### config.mk
export PLATFORM = asap7
export DESIGN_NAME = frac_sad_grid_search
export DESIGN_NICKNAME = d
export VERILOG_FILES = /design/src/rtl/frac_sad_grid_search.sv
export SDC_FILE = /design/constraint.sdc
export NUM_CORES = 2
export LEC_CHECK = 0
export BUFFER_PORTS_ARGS = -buffer_cell BUFx3_ASAP7_75t_R
export CORE_MARGIN = 0.75
export CORE_UTILIZATION = 50
export CORNER = TC
export DETAILED_ROUTE_END_ITERATION = 12
export PLACE_DENSITY = 0.7
export REMOVE_ABC_BUFFERS = 1
export SYNTH_ARGS = -nofsm -noshare
export SYNTH_HDL_FRONTEND = slang
export SYNTH_SLANG_ARGS = --single-unit
### constraint.sdc
# times in ps, capacitances in fF
create_clock -name clk -period 2070 [get_ports clk]
set_input_delay 414 -clock clk [delete_from_list [all_inputs] [get_ports clk]]
set_output_delay 414 -clock clk [all_outputs]
set_load 2 [all_outputs]
### src/rtl/frac_sad_grid_search.sv
// ---------------------------------------------------------------------------
// frac_sad_grid_search
//
// Accumulates per-candidate line SADs over a block of BLK_H lines, then scans
// the GRID_W x GRID_H candidate grid one candidate per cycle for the minimum.
// The winning motion vector and its accumulated SAD are held on a
// valid/ready output until the consumer takes them.
//
// Ports:
//   clk        in   clock
//   reset      in   asynchronous, active-high
//   in_valid   in   line_sad beat valid
//   in_ready   out  block can accept a beat (IDLE/ACC only)
//   line_sad   in   NCAND*LINE_SAD_W; candidate k=y*GRID_W+x at
//                   bits [k*LINE_SAD_W +: LINE_SAD_W]
//   out_valid  out  result valid (RSLT)
//   out_ready  in   consumer takes result
//   best_sad   out  SAD_W accumulated SAD of the winner
//   best_mvx   out  XW winner column
//   best_mvy   out  YW winner row
//   lambda     in   4-bit MV cost weight (only when MV_COST_EN is defined)
//
// Optional feature macro: MV_COST_EN
//   When defined, the search key becomes
//   sad + lambda*(|x-GRID_W/2| + |y-GRID_H/2|) in SAD_W+8 bits; best_sad
//   still reports the raw SAD of the winner.
// ---------------------------------------------------------------------------
module frac_sad_grid_search #(
    parameter int GRID_W     = 5,
    parameter int GRID_H     = 5,
    parameter int LINE_SAD_W = 12,
    parameter int BLK_H      = 8,
    localparam int NCAND     = GRID_W * GRID_H,
    localparam int SAD_W     = LINE_SAD_W + $clog2(BLK_H),
    localparam int XW        = (GRID_W > 1) ? $clog2(GRID_W) : 1,
    localparam int YW        = (GRID_H > 1) ? $clog2(GRID_H) : 1
) (
    input  logic                        clk,
    input  logic                        reset,
    input  logic                        in_valid,
    output logic                        in_ready,
    input  logic [NCAND*LINE_SAD_W-1:0] line_sad,
    output logic                        out_valid,
    input  logic                        out_ready,
    output logic [SAD_W-1:0]            best_sad,
    output logic [XW-1:0]               best_mvx,
    output logic [YW-1:0]               best_mvy
`ifdef MV_COST_EN
    ,
    input  logic [3:0]                  lambda
`endif
);

    localparam int IW = (NCAND > 1) ? $clog2(NCAND) : 1;
    localparam int CW = $clog2(BLK_H + 1);
`ifdef MV_COST_EN
    localparam int KW = SAD_W + 8;
`else
    localparam int KW = SAD_W;
`endif

    localparam logic [CW-1:0] LAST_CNT = CW'(BLK_H - 1);
    localparam logic [IW-1:0] LAST_IDX = IW'(NCAND - 1);
    localparam logic [XW-1:0] LAST_COL = XW'(GRID_W - 1);

    typedef enum logic [1:0] {IDLE, ACC, SRCH, RSLT} state_t;

    state_t            r_state;
    state_t            w_state_nxt;

    logic [SAD_W-1:0]  r_acc [NCAND];
    logic [CW-1:0]     r_cnt;

    // Search cursor: column/row counters track idx so no divider is needed.
    logic [IW-1:0]     r_idx;
    logic [XW-1:0]     r_col;
    logic [YW-1:0]     r_row;

    // Running best during the scan; published to best_* only at the end.
    logic [SAD_W-1:0]  r_cur_sad;
    logic [KW-1:0]     r_cur_key;
    logic [XW-1:0]     r_cur_x;
    logic [YW-1:0]     r_cur_y;

    logic [SAD_W-1:0]  r_best_sad;
    logic [XW-1:0]     r_best_mvx;
    logic [YW-1:0]     r_best_mvy;

    logic              w_accept;
    logic [SAD_W-1:0]  w_cand;
    logic [KW-1:0]     w_key;
    logic              w_take;

`ifdef MV_COST_EN
    // Manhattan distance of (x,y) from the grid centre.
    function automatic logic [7:0] mv_dist(input logic [XW-1:0] x,
                                           input logic [YW-1:0] y);
        logic [7:0] xv, yv, cx, cy, dx, dy;
        xv = 8'(x);
        yv = 8'(y);
        cx = 8'(GRID_W / 2);
        cy = 8'(GRID_H / 2);
        dx = (xv >= cx) ? (xv - cx) : (cx - xv);
        dy = (yv >= cy) ? (yv - cy) : (cy - yv);
        return dx + dy;
    endfunction
`endif

    assign w_accept = in_valid && in_ready;
    assign w_cand   = r_acc[r_idx];

`ifdef MV_COST_EN
    assign w_key = KW'(w_cand) + KW'(lambda) * KW'(mv_dist(r_col, r_row));
`else
    assign w_key = w_cand;
`endif

    // idx 0 always seeds the best; later candidates need strictly lower key,
    // so ties keep the lowest index.
    assign w_take = (r_idx == '0) || (w_key < r_cur_key);

    assign best_sad = r_best_sad;
    assign best_mvx = r_best_mvx;
    assign best_mvy = r_best_mvy;

    always_ff @(posedge clk or posedge reset) begin
        if (reset) begin
            r_state <= IDLE;
        end else begin
            r_state <= w_state_nxt;
        end
    end

    always_comb begin
        w_state_nxt = r_state;
        in_ready    = 1'b0;
        out_valid   = 1'b0;
        case (r_state)
            IDLE: begin
                in_ready = 1'b1;
                if (w_accept) begin
                    w_state_nxt = (BLK_H == 1) ? SRCH : ACC;
                end
            end
            ACC: begin
                in_ready = 1'b1;
                if (w_accept && (r_cnt == LAST_CNT)) begin
                    w_state_nxt = SRCH;
                end
            end
            SRCH: begin
                if (r_idx == LAST_IDX) begin
                    w_state_nxt = RSLT;
                end
            end
            RSLT: begin
                out_valid = 1'b1;
                if (out_ready) begin
                    w_state_nxt = IDLE;
                end
            end
            default: w_state_nxt = IDLE;
        endcase
    end

    always_ff @(posedge clk or posedge reset) begin
        if (reset) begin
            for (int k = 0; k < NCAND; k++) begin
                r_acc[k] <= '0;
            end
            r_cnt      <= '0;
            r_idx      <= '0;
            r_col      <= '0;
            r_row      <= '0;
            r_cur_sad  <= '0;
            r_cur_key  <= '0;
            r_cur_x    <= '0;
            r_cur_y    <= '0;
            r_best_sad <= '0;
            r_best_mvx <= '0;
            r_best_mvy <= '0;
        end else begin
            case (r_state)
                // ---- accumulate: first beat loads, later beats add ----
                IDLE: begin
                    if (w_accept) begin
                        for (int k = 0; k < NCAND; k++) begin
                            r_acc[k] <= SAD_W'(line_sad[k*LINE_SAD_W +: LINE_SAD_W]);
                        end
                        r_cnt <= CW'(1);
                        r_idx <= '0;
                        r_col <= '0;
                        r_row <= '0;
                    end
                end
                ACC: begin
                    if (w_accept) begin
                        for (int k = 0; k < NCAND; k++) begin
                            r_acc[k] <= r_acc[k] + SAD_W'(line_sad[k*LINE_SAD_W +: LINE_SAD_W]);
                        end
                        r_cnt <= r_cnt + CW'(1);
                    end
                end
                // ---- search: one candidate per cycle ----
                SRCH: begin
                    if (w_take) begin
                        r_cur_sad <= w_cand;
                        r_cur_key <= w_key;
                        r_cur_x   <= r_col;
                        r_cur_y   <= r_row;
                    end
                    if (r_idx == LAST_IDX) begin
                        r_best_sad <= w_take ? w_cand : r_cur_sad;
                        r_best_mvx <= w_take ? r_col  : r_cur_x;
                        r_best_mvy <= w_take ? r_row  : r_cur_y;
                        r_idx      <= '0;
                        r_col      <= '0;
                        r_row      <= '0;
                    end else begin
                        r_idx <= r_idx + IW'(1);
                        if (r_col == LAST_COL) begin
                            r_col <= '0;
                            r_row <= r_row + YW'(1);
                        end else begin
                            r_col <= r_col + XW'(1);
                        end
                    end
                end
                default: begin
                end
            endcase
        end
    end

endmodule

### After elaboration in Yosys (flattened, before gate mapping)

Index checks and enable logic that the tools add are counted.

* reduce and logical (&&, ||, !) cells: 14
* multiplexer cells: 29
* magnitude comparators: 2
* $add $sub $neg: 29
* eq/ne operators: 12
* bitwise gates (word level): 1

Operators by type and width (number)
* 375-bit two-way mux: 2
* 375-bit one-hot mux with 2 select lines: 1
* 15-bit by 12-bit adder with 15-bit output: 25
* 15-bit binary-select mux with 5-bit select: 1
* 15-bit two-way mux: 3
* 3-bit two-way mux: 7
* 15-bit less-than comparator: 1
* 3-bit one-hot mux with 2 select lines: 2
* 5-bit two-way mux: 2
* 2-bit != test, second input constant: 5
* 5-bit one-hot mux with 2 select lines: 1
* 2-bit two-way mux: 4
* 4-bit two-way mux: 2
* 2-bit one-hot mux with 4 select lines: 1
* 4-bit one-hot mux with 2 select lines: 1
* 3-bit by 1-bit adder with 3-bit output, second input constant: 2
* 6-bit greater-or-equal comparator, second input constant: 1
* 5-bit NOT with 6-bit output: 1
* 2-bit AND reduction: 3
* 3-bit AND reduction: 2
* 5-bit by 1-bit adder with 5-bit output, second input constant: 1
* 5-bit equality test, second input constant: 1
* 5-bit logical NOT: 1
* 4-bit by 1-bit adder with 4-bit output, second input constant: 1
* 12 further kinds: 16

* word-level logic and storage cells: 124
* output and inout port bits: 23
* register bits after elaboration: 449

### Depth between registers and ports, before layout

* word-level depth: 7
* gate-level depth with buffers: 17
* gate-level depth less buffers: 17

### Worst setup path after synthesis

OpenSTA, ideal clock, no wires.

* kind: input-to-reg
* from: in line_sad[216]
* to: reg r_acc[101] (netlist name)
* setup slack: 1204.0 ps
* data arrival time: 847.1 ps
* stages on the path: 16
* library setup time: 19.0 ps
* cells stage by stage: AND2x2 > FAx1 > INVx1 > MAJx2 > AO21x1 > FAx1 > MAJx2 > MAJx2 > MAJx2 > MAJx2 > MAJx2 > MAJx2 > OR3x1 > NAND2x1 > AO32x1 > AO21x1

* cells in the longest elaborated chain, start to end: 3

Ends and longest elaborated chain
* start, declared: RTL line 42 `input logic [NCAND*LINE_SAD_W-1:0] line_sad,`
* 15-bit by 12-bit adder with 15-bit output: RTL line 199 `r_acc[k] <= r_acc[k] + SAD_W'(line_sad[k*LINE_SAD_W +: LINE_SAD_W]);`
* 375-bit two-way mux: RTL line 197 `if (w_accept) begin`
* 375-bit one-hot mux with 2 select lines: RTL line 183 `case (r_state)`
* end signal, assigned by index: RTL line 188 `r_acc[k] <= SAD_W'(line_sad[k*LINE_SAD_W +: LINE_SAD_W]);`
* end signal, assigned by index: RTL line 199
* end, declared: RTL line 71 `logic [SAD_W-1:0] r_acc [NCAND];`

No other way between the ends. The select of a mux whose other input is x is not followed.
A chain may end at the register's enable or synchronous reset.

### Worst setup path in the final report

* from: reg r_idx[0]
* to: reg r_cur_sad[12]

* cells in the longest elaborated chain, start to end: 7
* elaborated cells on any way between the ends: 8
* classes of those cells: 1 x order compare; 4 x mux; 1 x bitwise; 2 x reduce/logical

Ends and longest elaborated chain
* start, declared: RTL line 75 `logic [IW-1:0] r_idx;`
* start signal, assigned: RTL line 220 `r_idx <= r_idx + IW'(1);`
* 5-bit NOT with 6-bit output (implied by the code): RTL line 110 `assign w_cand = r_acc[r_idx];`
* 15-bit binary-select mux with 5-bit select: RTL line 110
* 15-bit two-way mux (implied by the code) (2 in series): RTL line 110
* 15-bit less-than comparator: RTL line 120 `assign w_take = (r_idx == '0) || (w_key < r_cur_key);`
* 1-bit logical OR: RTL line 120
* 15-bit two-way mux (*): RTL line 206 `if (w_take) begin`
* end signal, assigned: RTL line 207 `r_cur_sad <= w_cand;`
* end, declared: RTL line 80 `logic [SAD_W-1:0] r_cur_sad;`

Mark *: on every way between the ends. The rest lies on a longest branch, timed or not. The select of a mux whose other input is x is not followed.

==> results.yml <==
run_status:
  status: "finished, violations left"
  violations: "slew limit"
sta:
  drv_slew: 20
  period_minus_slack_ps: 1038
  rsz0062_at_grt: "false"
  setup_violations: 0
  worst_pin_slew_ps: 326
  finalHoldViolCount: 0
  finalCritPeriodShare_pct: 50.2
  fmax_mhz: 963
  relSlewSlack_pct: -1.80
  fin_skew_ps: 13.5
  whs_ps: 56.4
critical_path:
  critPathLaunchType: "flip-flop"
  crit_cells: 15
  endpoint_kind: "flip-flop"
  arrival_ps: 1120
  cp_slowest_cell: "BUFx3"
  required_ps: 2152
  critPathMaxFanout: 77
  crit-reg2reg-capture: "r_cur_sad[12]"
  worstReg2RegStart: "r_idx[0]"
  crit_path_start: "r_idx[0]"
  crit_family: "buffers and inverters"
  path_class: "flip-flop to flip-flop"
  max_stage_delay_ps: 104
  path_cells: "BUFx10, BUFx24, BUFx3, BUFx3, AND2x2, AO21x1, AO222x2, AOI211x1, OR3x1, OA221x2, OA21x2, OR3x1, AO211x2, NAND2x2, OA21x2"
  critical_path_buf_inv_count: 4
  critPathCapture: "r_cur_sad[12]"
  r2r_cells: 15
  r2r_slack_ps: 1032
final_layout:
  instances_no_fill: 5784
  drive_gt1_share_pct: 30.3
  num_antenna_cells: 0
  area.growth.synth_to_final_pct: 8.18
  fillers: 6494
  nets: 5815
detailed_routing:
  antenna_left: 0
  post_drt_wl_per_cell_um: 2.75
  route.m4.wl_um: 2060
  via_per_inst: 8.56
  drc: 0
  drtIter0Drc: 1511
  wirelength_um: 15900
  highest_layer: "M7"
  vias: 49500
  wl_m2_um: 5730
  dr.pass1.iters: 4
  wl_m3_um: 7470
logic_synthesis:
  synth.area.top_cells: "DFFASRHQNx1 (28%), AO21x1 (10%), INVx1 (4.7%), OA211x2 (4.4%), NAND2x1 (4.4%)"
  synthCells: 4903
  synth_area_um2: 607
  synth_warnings: 1
  async_reset_ff_share_pct: 100
  synthDistinctLibCells: 48
  syn_avg_cell_area_um2: 0.124
  ys_ff_latch: 449
  synth_top_area_cell: "DFFASRHQNx1"
  ys_seq_area_share_pct: 28.0
  synth_flop_cell: "DFFASRHQNx1"
  synth_top_area_share_pct: 28.0
floorplan:
  die_w_um: 36.4
  die_h_um: 36.4
  start_util_pct: 50.5
  die-area_mm2: 0.00132
  fp-row-count: 128
  io-pin-count: 327
  coreArea_mm2: 0.00120
global_routing:
  grt_overflow: 0
  grt_max_degree: 169
  first_global_vias: 42400
  grt_pass1_wl_um: 23400
  grtUsageTotal_pct: 13.9
flow_run:
  max_cap_viol_count: 0
clock_tree:
  cts-buffers-inserted: 29
  cts_setup_buffers: 0
  root_buffer: "BUFx8"
  clockBufferDepth: 3
  clock_latency_ps: 108
  post_cts_resized: 0
  cts_tree: "done"
  numClockSinks: 449
  htree_levels: 1
  hold_buffers: 0
  clk_pin_slew_ps: 18
pwr:
  vdd_drop_max_uv: 1400
  power_uw: 2410
  powerDensity_mw_per_mm2: 3670
  p_leak_uw: 0.447
placement:
  gp_congestion: 0.585
  dpl.hpwl_um: 11200
  post-place-cells: 5730
  port-buffer-count: 326
hold_path:
  hold_class: "flip-flop to flip-flop"
-- how the worst min path moves through the flow --
stage	slack, ps	startpoint	depth (start not counted)	endpoint
after floorplan	55	best_mvx[0]	1	best_mvx[0]
after global placement	57	best_sad[12]	1	best_sad[12]
after detailed placement	57	best_mvx[2]	1	best_mvx[2]
after CTS	57	best_mvx[2]	1	best_mvx[2]
after global routing	58	best_mvy[0]	1	best_mvy[0]
final	56	best_mvy[2]	1	best_mvy[2]
-- cells in the mapped netlist, types with 7 or more instances --
master         n
OA222x2       28
OR2x2         80
AO221x1       31
AO21x1       706
OA21x2       163
XNOR2x2      102
BUFx4f         8
NAND2x1      304
OR4x1         29
BUFx2        264
AOI211x1      12
OA22x2        80
MAJx2        199
AO31x2        41
NAND3x1       59
INVx1        654
AOI22x1       47
NOR3x1         8
AOI21x1      147
FAx1          70
NOR2x1       136
AND3x1       193
AND2x2       250
OA211x2      231
AND4x1        19
OR3x1        236
DFFASRHQNx1  449
OAI21x1       22
AO32x1       124
AOI221x1      18
OAI22x1       39
BUFx6f         7
AO22x1        55
AO222x2       42
BUFx3         21
-- area by class of cell --
type                            instances  area [um^2]  area share [%]
Clock inverter                         10         1.15           0.175
Sequential cell                       449          170            25.9
Inverter                              655         28.8            4.38
Multi-Input combinational cell       3494          384            58.5
Timing Repair Buffer                  363         32.7            4.98
Tap cell                              321         9.36            1.42
Tie cell                              449         19.6            2.99
Clock buffer                           43         10.8            1.64
-- worst register-to-register path, delay by kind of cell, from the launching register on --
family	cells	stage delay, ps
buf+inv	4	431
simple gates	4	264
compound gates	7	252
flops	1	70
-- state kept, by name (all words and copies together) (netlist names) --
signal and cells:
r_acc 375, best_sad 15, r_cur_key 15, r_cur_sad 15
r_idx 5, r_cnt 4, best_mvx 3, best_mvy 3
r_col 3, r_cur_x 3, r_cur_y 3, r_row 3
r_state 2
-- where the power goes --
part	internal, uW	total, uW	switching [uW]
sequential	434	579	145
clock	111	214	103
combinational	817	1620	799
total	1360	2410	1050
-- cells in the final DEF (no fill, tap or decap), drive strengths merged, types with 199 or more instances in the layout --
| master | count |
|---|---|
| TIEHI | 449 |
| INV | 664 |
| MAJ | 199 |
| NAND2 | 305 |
| OA211 | 231 |
| AO21 | 706 |
| BUF | 406 |
| AND2 | 250 |
| DFFASRHQN | 449 |
| OR3 | 238 |
-- cells by family (layout without fill, tap and decap cells) --
| kind of cell | Yosys count | in the layout | synth area share [%] |
|---|---|---|---|
| AOI/OAI and AO/OA | 1797 | 1797 | 33.8 |
| xor gates and xnor gates | 109 | 109 | 2.88 |
| adders and majority gates | 269 | 269 | 6.65 |
| buffers and inverters | 959 | 1071 | 8.69 |
| DFF | 449 | 449 | 28.0 |
| other | 1 | 449 | 0.00720 |
| and+or+nand+nor | 1319 | 1319 | 19.9 |
-- metal layers --
metal  up-vias  track usage, %
M1       17900               -
M6           2               0
M3        3468            27.1
M4         360            3.89
M2       27800            33.8
M5           2            3.45
M7           -               0
-- per-stage QoR --
stage | setup slack (ps) | util, % | area (um^2) | setup TNS (ps)
3_5_place_dp | 1147 | 53.6 | 645 | 0
2_1_floorplan | -840 | - | 603 | -115365
4_1_cts | 1146 | 54.6 | 657 | 0
6_report | 1032 | 54.6 | 657 | 0
3_3_place_gp | 1145 | 53.6 | 645 | 0
5_1_grt | 1015 | 54.6 | 657 | 0
No activity file was read; power rests on OpenSTA's default activity.
